## src/rtl/nx_stream_distributor_buf.sv

```systemverilog
// nx_stream_distributor_buf
//   Routes each inbound message to one of CHANNELS outbound streams (dist_dir_i),
//   or to all of them (dist_bcast_i), through a per-channel FIFO so that a stalled
//   output does not block traffic to the other outputs.
//
// Ports
//   clk_i, rst_i   clock, asynchronous active-high reset
//   dist_*         inbound valid/ready stream with payload, direction and broadcast flag
//   out_data_o     outbound payloads, channel c at [c*STREAM_WIDTH +: STREAM_WIDTH]
//   out_valid_o    per-channel valid (FIFO not empty)
//   out_ready_i    per-channel ready
//   drop_o         one-cycle pulse after a message with an out-of-range direction is consumed
//   idle_o         all channel FIFOs empty
module nx_stream_distributor_buf #(
   parameter int unsigned STREAM_WIDTH = 32,
   parameter int unsigned CHANNELS     = 4,
   parameter int unsigned DEPTH        = 2,
   parameter int unsigned DIR_WIDTH    = $clog2(CHANNELS)
) (
   input  logic                             clk_i,
   input  logic                             rst_i,
   input  logic [STREAM_WIDTH-1:0]          dist_data_i,
   input  logic [DIR_WIDTH-1:0]             dist_dir_i,
   input  logic                             dist_bcast_i,
   input  logic                             dist_valid_i,
   output logic                             dist_ready_o,
   output logic [CHANNELS*STREAM_WIDTH-1:0] out_data_o,
   output logic [CHANNELS-1:0]              out_valid_o,
   input  logic [CHANNELS-1:0]              out_ready_i,
   output logic                             drop_o,
   output logic                             idle_o
);

   localparam int unsigned PTR_W = $clog2(DEPTH);
   localparam int unsigned OCC_W = PTR_W + 1;
   localparam int unsigned PAD_W = 1 << DIR_WIDTH;

   logic [CHANNELS-1:0] full;
   logic [CHANNELS-1:0] empty;
   logic [CHANNELS-1:0] push;
   logic [CHANNELS-1:0] pop;
   logic [PAD_W-1:0]    full_pad;
   logic                dir_ok;
   logic                accept;
   logic                drop_q;

   // Inbound ready: depends only on dir/bcast and registered full flags, never on out_ready_i.
   always_comb begin
      full_pad     = PAD_W'(full);
      dir_ok       = (32'(dist_dir_i) < CHANNELS);
      dist_ready_o = 1'b1;
      if (dist_bcast_i) begin
         dist_ready_o = ~|full;
      end else if (dir_ok) begin
         dist_ready_o = ~full_pad[dist_dir_i];
      end
   end

   assign accept = dist_valid_i & dist_ready_o;

   // One FIFO per outbound channel; broadcast pushes every channel on the same edge.
   for (genvar c = 0; c < CHANNELS; c++) begin : g_ch
      logic [STREAM_WIDTH-1:0] mem [DEPTH];
      logic [PTR_W-1:0]        wr_ptr;
      logic [PTR_W-1:0]        rd_ptr;
      logic [OCC_W-1:0]        occ;

      assign full[c]        = (occ == OCC_W'(DEPTH));
      assign empty[c]       = (occ == '0);
      assign push[c]        = accept & (dist_bcast_i | (dir_ok & (dist_dir_i == DIR_WIDTH'(c))));
      assign pop[c]         = ~empty[c] & out_ready_i[c];
      assign out_valid_o[c] = ~empty[c];
      assign out_data_o[c*STREAM_WIDTH +: STREAM_WIDTH] = mem[rd_ptr];

      always_ff @(posedge clk_i or posedge rst_i) begin
         if (rst_i) begin
            for (int unsigned i = 0; i < DEPTH; i++) begin
               mem[i] <= '0;
            end
            wr_ptr <= '0;
            rd_ptr <= '0;
            occ    <= '0;
         end else begin
            if (push[c]) begin
               mem[wr_ptr] <= dist_data_i;
               wr_ptr      <= wr_ptr + PTR_W'(1);
            end
            if (pop[c]) begin
               rd_ptr <= rd_ptr + PTR_W'(1);
            end
            occ <= occ + OCC_W'(push[c]) - OCC_W'(pop[c]);
         end
      end
   end

   // Out-of-range direction: consumed without storing, flagged one cycle later.
   always_ff @(posedge clk_i or posedge rst_i) begin
      if (rst_i) begin
         drop_q <= 1'b0;
      end else begin
         drop_q <= accept & ~dist_bcast_i & ~dir_ok;
      end
   end

   assign drop_o = drop_q;
   assign idle_o = &empty;

endmodule

```

## config.mk

```make
export PLATFORM = asap7
export DESIGN_NAME = nx_stream_distributor_buf
export DESIGN_NICKNAME = d
export VERILOG_FILES = /design/src/rtl/nx_stream_distributor_buf.sv
export SDC_FILE = /design/constraint.sdc
export NUM_CORES = 1
export LEC_CHECK = 0
export BUFFER_PORTS_ARGS = -buffer_cell BUFx2_ASAP7_75t_R
export CAP_MARGIN = 15
export CORE_MARGIN = 1.5
export CORE_UTILIZATION = 58
export CORNER = TC
export CTS_BUF_LIST = BUFx8_ASAP7_75t_R BUFx16f_ASAP7_75t_R
export DETAILED_ROUTE_END_ITERATION = 8
export PLACE_DENSITY_LB_ADDON = 0.05
export RECOVER_POWER = 25
export SLEW_MARGIN = 0
export SYNTH_ARGS = -nofsm -noshare
export SYNTH_HDL_FRONTEND = slang
export SYNTH_SLANG_ARGS = --single-unit
```

## constraint.sdc

```tcl
# times in ps, capacitances in fF
create_clock -name clk_i -period 995 [get_ports clk_i]
set_input_delay 149.25 -clock clk_i [delete_from_list [all_inputs] [get_ports clk_i]]
set_output_delay 149.25 -clock clk_i [all_outputs]
set_load 10 [all_outputs]
```

* After elaboration in Yosys (flattened, before gate mapping)
Cells that the tools add are included.
Word-level totals: bits in registers 272, input port bits 42, output and inout port bits 135, word-level logic and storage cells 121
Cells by class: add/subtract/negate cells 16, magnitude comparators 13, equality and inequality tests 7, multiplexer cells 27, bitwise gates (word level) 26, reductions and logical operators 12
Operator list (count):
- $mux W32 | 16
- $bwmux W64 | 4
- $demux W32 S1 | 4
- $ge A2 B2 Y1 const B | 8
- $not A1 Y2 | 8
- $eq A2 B2 Y1 const B | 6
- $logic_not A2 Y1 | 5
- $and A1 B1 Y1 | 9
- $add A1 B1 Y1 const B | 8
- $add A2 B1 Y2 | 4
- $lt A2 B1 Y1 const B | 4
- $sub A2 B1 Y2 | 4
- $not A1 Y1 | 5
- $logic_and A1 B1 Y1 | 4
- $or A1 B1 Y1 | 4
- $reduce_and A4 Y1 | 1
- $reduce_or A4 Y1 | 1
- $lt A2 B3 Y1 const B | 1
- $bmux W1 S2 | 1
- $eq A2 B1 Y1 const B | 1
- $mux W1 | 2
- $logic_not A1 Y1 | 1

* Logic depth before layout (Yosys ltp)
Gate-level depths: netlist (run 1).
depth in word-level cells 9, depth in mapped cells 9, gate-level depth less buffers 5

* Worst setup path before layout (run 1)
No wires, ideal clock.
kind input -> output, start point in dist_dir_i[0], end point out dist_ready_o, arrival 325.3 ps, data required time 845.8 ps, slack 520.5 ps, cell stages on the path 7, path buffers 2, path through INVx1 -> AND3x1 -> AO21x1 -> BUFx3 -> BUFx6f -> OA21x2 -> AO21x1
Between the ends: longest elaborated chain between the ends 4
RTL lines:
- start: declaration | RTL line 23 | input logic [DIR_WIDTH-1:0] dist_dir_i,
- $bmux W1 S2 | RTL line 55 | dist_ready_o = ~full_pad[dist_dir_i];
- $mux W1 (not written as such) | RTL line 55
- $not A1 Y1 | RTL line 55
- $mux W1 | RTL line 52 | if (dist_bcast_i) begin
- end: declaration | RTL line 26 | output logic dist_ready_o,
No other way between the ends. The select of a mux whose other input is x is not followed.

* Worst setup path in the final report (run 1)
start point reg g_ch[3].occ[0], end point out dist_ready_o
Between the ends: longest elaborated chain between the ends 5, elaborated cells between the ends (all ways) 7, those cells by class eq/ne: 1; mux: 3; bitwise: 1; reduce/logical: 2
RTL lines:
- start: declaration | RTL line 66 | logic [OCC_W-1:0] occ;
- start signal: assignment | RTL line 91 | occ <= occ + OCC_W'(push[c]) - OCC_W'(pop[c]);
- $eq A2 B2 Y1 (*) | RTL line 68 | assign full[c] = (occ == OCC_W'(DEPTH));
- $bmux W1 S2 | RTL line 55
- $mux W1 (not written as such) | RTL line 55
- $not A1 Y1 | RTL line 55
- $mux W1 (*) | RTL line 52
Every way passes the cells marked *; elsewhere a longest branch is shown, timed or not. The select of a mux whose other input is x is not followed.

==> results of run 1 <==
==> through the flow <==
stage	cells	utilization [%]
2_1_floorplan	1722	-
3_3_place_gp	1923	64.20
3_5_place_dp	1923	64.20
4_1_cts	1982	66.65
5_1_grt	1984	66.85
6_report	1984	66.85
==> worst max-delay path: cells and delay by family, from the launching register on <==
kind	cells	cell delay, ps
buffers and inverters	3	131
AOI/OAI and AO/OA	4	128
DFF	1	81
==> sequential cells by signal (all words and copies together) (netlist names) <==
name	cells
g_ch.mem	256
g_ch.occ	8
g_ch.rd_ptr	4
g_ch.wr_ptr	4
==> power breakdown <==
| part | internal (mW) | switching [mW] |
|---|---|---|
| Sequential | 0.562 | 0.128 |
| Combinational | 0.377 | 0.763 |
| Clock | 0.164 | 0.117 |
| Total | 1.10 | 1.01 |
==> logic make-up after synthesis <==
family,Yosys count,synth area share [%]
buf+inv,316,9.524
compound gates,633,32.60
other cells,2,0.04070
flops,272,47.98
xor+xnor,12,0.8955
simple gates,216,8.961
==> placed cells by master, fill, tap and decap left out, drive strengths merged <==
cell type and instances:
OR4 6, OA211 192, BUF 248, AO21 51
TIEHI 272, NAND3 2, AOI21 224, NOR2 6
AND3 35, NAND2 138, INV 190, TIELO 1
OA21 164, AND5 1, DFFASRHQN 272, AND4 7
AND2 14, OR3 7, XNOR2 12, OA222 1
AOI211 1
==> worst max path at each step <==
stage,endpoint,slack [ps],cells after the start
after floorplan,g_ch[0].mem[0]$_DFFE_PP0P_,94,1
after global placement,dist_ready_o,436,8
after CTS,dist_ready_o,414,7
final,dist_ready_o,423,7
after global routing,dist_ready_o,409,7
after detailed placement,dist_ready_o,435,8
==> area by class of cell <==
| type | instances | area share (%) |
|---|---|---|
| clock buffers | 48 | 3.457 |
| tie cells | 273 | 4.916 |
| well taps | 140 | 1.681 |
| flip-flops and latches | 272 | 42.45 |
| inverters | 179 | 3.235 |
| repair buffers | 200 | 6.447 |
| clock inverters | 11 | 0.2161 |
| multi-input cells | 861 | 37.60 |
==> routing by layer <==
layer	track usage (%)	share of wire [%]	vias up
M4	2.658	13	157
M1	-	-	5425
M3	23.10	48	1205
M7	0	0	-
M5	2.535	3.0	0
M2	29.79	36	8942
M6	0	0	0
==> impl_metrics.csv, run 1 <==
group,metric,value,unit
outcome,status,"finished, violations left",
outcome,violations,"max-capacitance violations, max-slew violations",
cells_and_area,nets,1863,
synth,yosysMostFrequentCell,"DFFASRHQNx1",
synth,synth_top_cell_area_share,47.98,%
floorplan,die_h,22.25,um
power_and_ir_drop,leakage,172.3,nW
sta,timing.final.crit_share,57.45,%
synth,netlist_area,214.9,um^2
synth,ys_ff_latch,272,
floorplan,coreArea,363.3,um^2
worst_setup_path,rr_endpoint,"g_ch[2].mem[22]$_DFFE_PP0P_",
route,routedWlPerCell,2.518,um
global_route,grt_pass1_vias,13520,
floorplan,start_util,59.15,%
sta,setup_tns,0,ps
clocking,hold_buffers,0,
sta,final.setup.worst_slack,423.4,ps
synth,synthCells,1451,
clocking,cts_tree,"done",
clocking,ctsResizeCount,0,
cells_and_area,area_delta_synth_final,13.02,%
clocking,insertion_delay,80,ps
synth,ys.flop_type,"DFFASRHQNx1",
route,wl_m2,1799,um
worst_hold_path,hold_depth,1,
clocking,cts_sinks,272,
worst_hold_path,worstHoldEndpoint,"g_ch[0].mem[16]$_DFFE_PP0P_",
sta,finalSetupViolCount,0,
synth,synthTopCellsByCount,"DFFASRHQNx1 (272), AOI21x1 (224), OA211x2 (192)",
worst_hold_path,min_from,"g_ch[0].mem[16]$_DFFE_PP0P_",
synth,synth_cell_types,26,
route,dr_wl_m4,626,um
sta,relSlewSlack,-45.03,%
placement,portBuffers,175,
sta,hold_slack,57.10,ps
clocking,cts-root-buf,"BUFx8",
synth,synth_area_leaders,"DFFASRHQNx1 (48%), AOI21x1 (12%), OA211x2 (10%), OA21x2 (7.8%), NAND2x1 (5.6%)",
worst_setup_path,criticalPathCategory,"reg -> out",
power_and_ir_drop,p_total,2.111,mW
sta,clock_skew,4.472,ps
worst_setup_path,cp.arrival,422,ps
global_route,grt_usage,11.83,%
worst_setup_path,crit_path_max_incr_delay,81,ps
clocking,cts_made_buffers,34,
global_route,grt_max_degree,199,
floorplan,die_area,495.0,um^2
cells_and_area,stdcell_area,242.9,um^2
route,drc,0,
route,drt_pass1_iterations,4,
floorplan,num_rows,70,
sta,finalHoldViolations,0,
global_route,grt_pass1_wl,7724,um
worst_setup_path,worst_r2r_startpoint,"g_ch[0].occ[0]$_DFF_PP0_",
global_route,overflow,0,
worst_setup_path,endpoint_kind,"primary output",
clocking,clockBufferDepth,3,
floorplan,io_pins,177,
synth,yosysWarningCount,1,
worst_setup_path,rr_worst_depth,6,
cells_and_area,n_antenna_cell,0,
cells_and_area,multi_input_area,91.33,um^2
route,drtIter0Drc,398,
worst_hold_path,hold_path_class,"reg -> reg",
synth,ys_async_sr_fraction,100.0,%
clocking,cts.clk_slew.worst_paths,16,ps
worst_setup_path,cp-start-kind,"register",
placement,placed_area,233.3,um^2
synth,seq_area_frac_synth,47.98,%
worst_setup_path,reg2reg_slack,512,ps
sta,rsz0062_at_grt,"false",
worst_setup_path,worst-path-max-fanout,70,
synth,avgSynthCellArea,0.1481,um^2
placement,hpwl,3304,um
power_and_ir_drop,powerDensity,8690,mW/mm^2
cells_and_area,fill_cells,1986,
route,vias,15730,
cells_and_area,drive_gt1_share,34.71,%
floorplan,die_w,22.25,um
cells_and_area,regArea,103.1,um^2
worst_setup_path,cp.required,846,ps
worst_setup_path,slowest_stage,"DFFASRHQNx1",
sta,worst_pin_slew,464.1,ps
route,routed_wirelength,4996,um
route,wl_m3,2418,um
route,drtAntennaViolNets,0,
clocking,htree_num_levels,2,
sta,maxSlewViolCount,147,
route,via_per_inst,7.928,
synth,yosys.area.top_type,"DFFASRHQNx1",
clocking,postCtsSetupBuffers,0,
worst_setup_path,crit_chain,"INVx1 > OA222x2 > AO21x2 > BUFx3 > OA21x2 > AO21x1 > BUFx2",
sta,period_needed,571.6,ps
run,drv_cap,1,
worst_setup_path,cp-startpoint,"g_ch[3].occ[0]$_DFF_PP0_",
power_and_ir_drop,irDropWorstVdd,2813,uV
placement,gp_congestion,0.5894,
placement,place_worst_setup_slack,434.8,ps
sta,fmax,1.750,GHz
Note: power is estimated with default switching activity, not from simulation.
==> inputs of run 2 (changes only) <==
- CORE_UTILIZATION: 58 -> 54
- clock period: 995 -> 505 ps (I/O delays scaled with it)
==> impl_metrics.csv, run 2 (synthesis gave the netlist of run 1 again) <==
group,metric,value,unit
clocking,cts_made_buffers,35,
outcome,status,"finished, violations left",
cells_and_area,fill_cells,2115,
clocking,cts_sinks,272,
worst_setup_path,crit_chain,"BUFx6f > NAND2x1 > OA21x2 > BUFx2",
worst_setup_path,worst-path-max-fanout,49,
clocking,cts.clk_slew.worst_paths,15,ps
clocking,postCtsSetupBuffers,0,
floorplan,die_h,22.95,um
cells_and_area,n_antenna_cell,0,
global_route,grt_usage,11.63,%
worst_setup_path,endpoint_kind,"primary output",
sta,maxSlewViolCount,117,
sta,final.setup.worst_slack,55.97,ps
sta,rsz0062_at_grt,"false",
cells_and_area,largest_reg_flops,256,
cells_and_area,finish.utilization,61.78,%
floorplan,die_area,526.7,um^2
clocking,clockBufferDepth,3,
worst_setup_path,reg2reg_slack,116,ps
cells_and_area,reg.largest.list,"g_ch.mem: 256 flops, g_ch.occ: 8 flops",
outcome,violations,"max-capacitance violations, max-slew violations",
route,via_per_inst,7.901,
worst_setup_path,rr_worst_depth,6,
clocking,cts-root-buf,"BUFx8",
cells_and_area,nets,1866,
sta,hold_slack,20.10,ps
sta,timing.final.crit_share,88.92,%
global_route,grt_max_degree,117,
clocking,hold_buffers,0,
worst_setup_path,slowest_stage,"DFFASRHQNx1",
placement,place_worst_setup_slack,138.2,ps
route,drtIter0Drc,512,
route,wl_m3,2569,um
cells_and_area,fin_cells,1992,
placement,hpwl,3368,um
run,drv_cap,1,
worst_setup_path,cp.required,429,ps
clocking,cts_tree,"done",
placement,portBuffers,175,
floorplan,num_rows,73,
floorplan,io_pins,177,
worst_setup_path,cp.arrival,373,ps
placement,dpl.cell_count,1933,
power_and_ir_drop,powerDensity,17130,mW/mm^2
sta,worst_pin_slew,558.8,ps
worst_setup_path,cp-start-kind,"register",
worst_setup_path,crit_path_max_incr_delay,101,ps
clocking,insertion_delay,80,ps
floorplan,start_util,54.72,%
cells_and_area,layout_common_cells,"DFFASRHQNx1 (272), TIEHIx1 (272), AOI21x1 (224), OA211x2 (192), INVx1 (188)",
clocking,ctsResizeCount,0,
worst_setup_path,rr_endpoint,"g_ch[3].mem[40]$_DFFE_PP0P_",
worst_hold_path,min_from,"dist_data_i[26]",
route,wl_m2,1836,um
floorplan,coreArea,392.7,um^2
route,vias,15740,
route,drc,0,
clocking,htree_num_levels,2,
worst_setup_path,criticalPathCategory,"reg -> out",
route,drt_pass1_iterations,4,
sta,finalSetupViolCount,0,
power_and_ir_drop,irDropWorstVdd,5098,uV
sta,finalHoldViolations,0,
cells_and_area,regMostFlops,"g_ch.mem",
global_route,overflow,0,
sta,relSlewSlack,-74.62,%
sta,clock_skew,4.287,ps
route,drtAntennaViolNets,0,
worst_hold_path,hold_depth,2,
sta,fmax,2.227,GHz
route,dr_wl_m4,649,um
sta,period_needed,449.0,ps
route,routed_wirelength,5185,um
worst_setup_path,worst_r2r_startpoint,"g_ch[0].occ[0]$_DFF_PP0_",
global_route,grt_pass1_vias,13680,
placement,gp_congestion,0.5795,
worst_hold_path,worstHoldEndpoint,"g_ch[2].mem[26]$_DFFE_PP0P_",
floorplan,die_w,22.95,um
cells_and_area,area_delta_synth_final,12.90,%
global_route,grt_pass1_wl,7946,um
route,routedWlPerCell,2.603,um
sta,setup_tns,0,ps
worst_hold_path,hold_path_class,"in -> reg",
cells_and_area,drive_gt1_share,34.56,%
power_and_ir_drop,leakage,171.3,nW
## run 2: cell count changes in the layout (fill, tap and decap cells not counted), sizes merged
cell and delta:
BUF +1, INV +1
## run 2: where the power goes
part           switching [mW]  internal [mW]  total (mW)
clock network           0.233          0.318       0.551
logic                    1.50          0.743        2.25
registers               0.252           1.11        1.36
total                    1.99           2.17        4.16
## run 2: metal layers
| layer | track usage [%] | up-vias | share of wire, % |
|---|---|---|---|
| M7 | 0 | - | 0 |
| M1 | - | 5430 | - |
| M5 | 1.874 | 0 | 2.5 |
| M3 | 23.39 | 1188 | 50 |
| M2 | 28.74 | 8966 | 35 |
| M4 | 2.946 | 154 | 13 |
| M6 | 0 | 0 | 0 |
## run 2: final cells by class
class	instances	area [um^2]	share of cell area (%)
Clock buffer	47	8.223	3.389
Clock inverter	12	0.5686	0.2343
Inverter	179	7.873	3.245
Multi-Input combinational cell	861	91.30	37.63
Sequential cell	272	103.1	42.49
Tap cell	146	4.257	1.754
Tie cell	273	11.94	4.921
Timing Repair Buffer	202	15.38	6.339
## run 2: per-stage QoR
step,area [um^2],total power [mW]
after floorplan,226.8,3.272
after CTS,243.0,4.172
final,242.7,4.157
after global placement,234.2,3.613
after detailed placement,234.2,3.631
after global routing,242.7,4.287
## run 2: worst max-delay path, delay by kind of cell (launching register included)
kind | cells | cell delay, ps
flip-flops | 1 | 101
AO/OA/AOI/OAI | 1 | 29
buffers and inverters | 2 | 85
AND/OR/NAND/NOR | 1 | 36
## run 2: worst max-delay path by stage
| stage | endpoint | slack, ps | cells after the start | start |
|---|---|---|---|---|
| floorplan | g_ch[0].mem[0]$_DFFE_PP0P_ | 62 | 1 | rst_i |
| global placement | g_ch[2].mem[57]$_DFFE_PP0P_ | 144 | 6 | g_ch[2].occ[0]$_DFF_PP0_ |
| detailed placement | g_ch[2].mem[53]$_DFFE_PP0P_ | 138 | 6 | g_ch[2].occ[0]$_DFF_PP0_ |
| CTS | dist_ready_o | 58 | 6 | g_ch[0].occ[0]$_DFF_PP0_ |
| global route | dist_ready_o | 48 | 6 | g_ch[1].occ[0]$_DFF_PP0_ |
| finish | out_data_o[108] | 56 | 4 | g_ch[3].rd_ptr$_DFFE_PP0P_ |
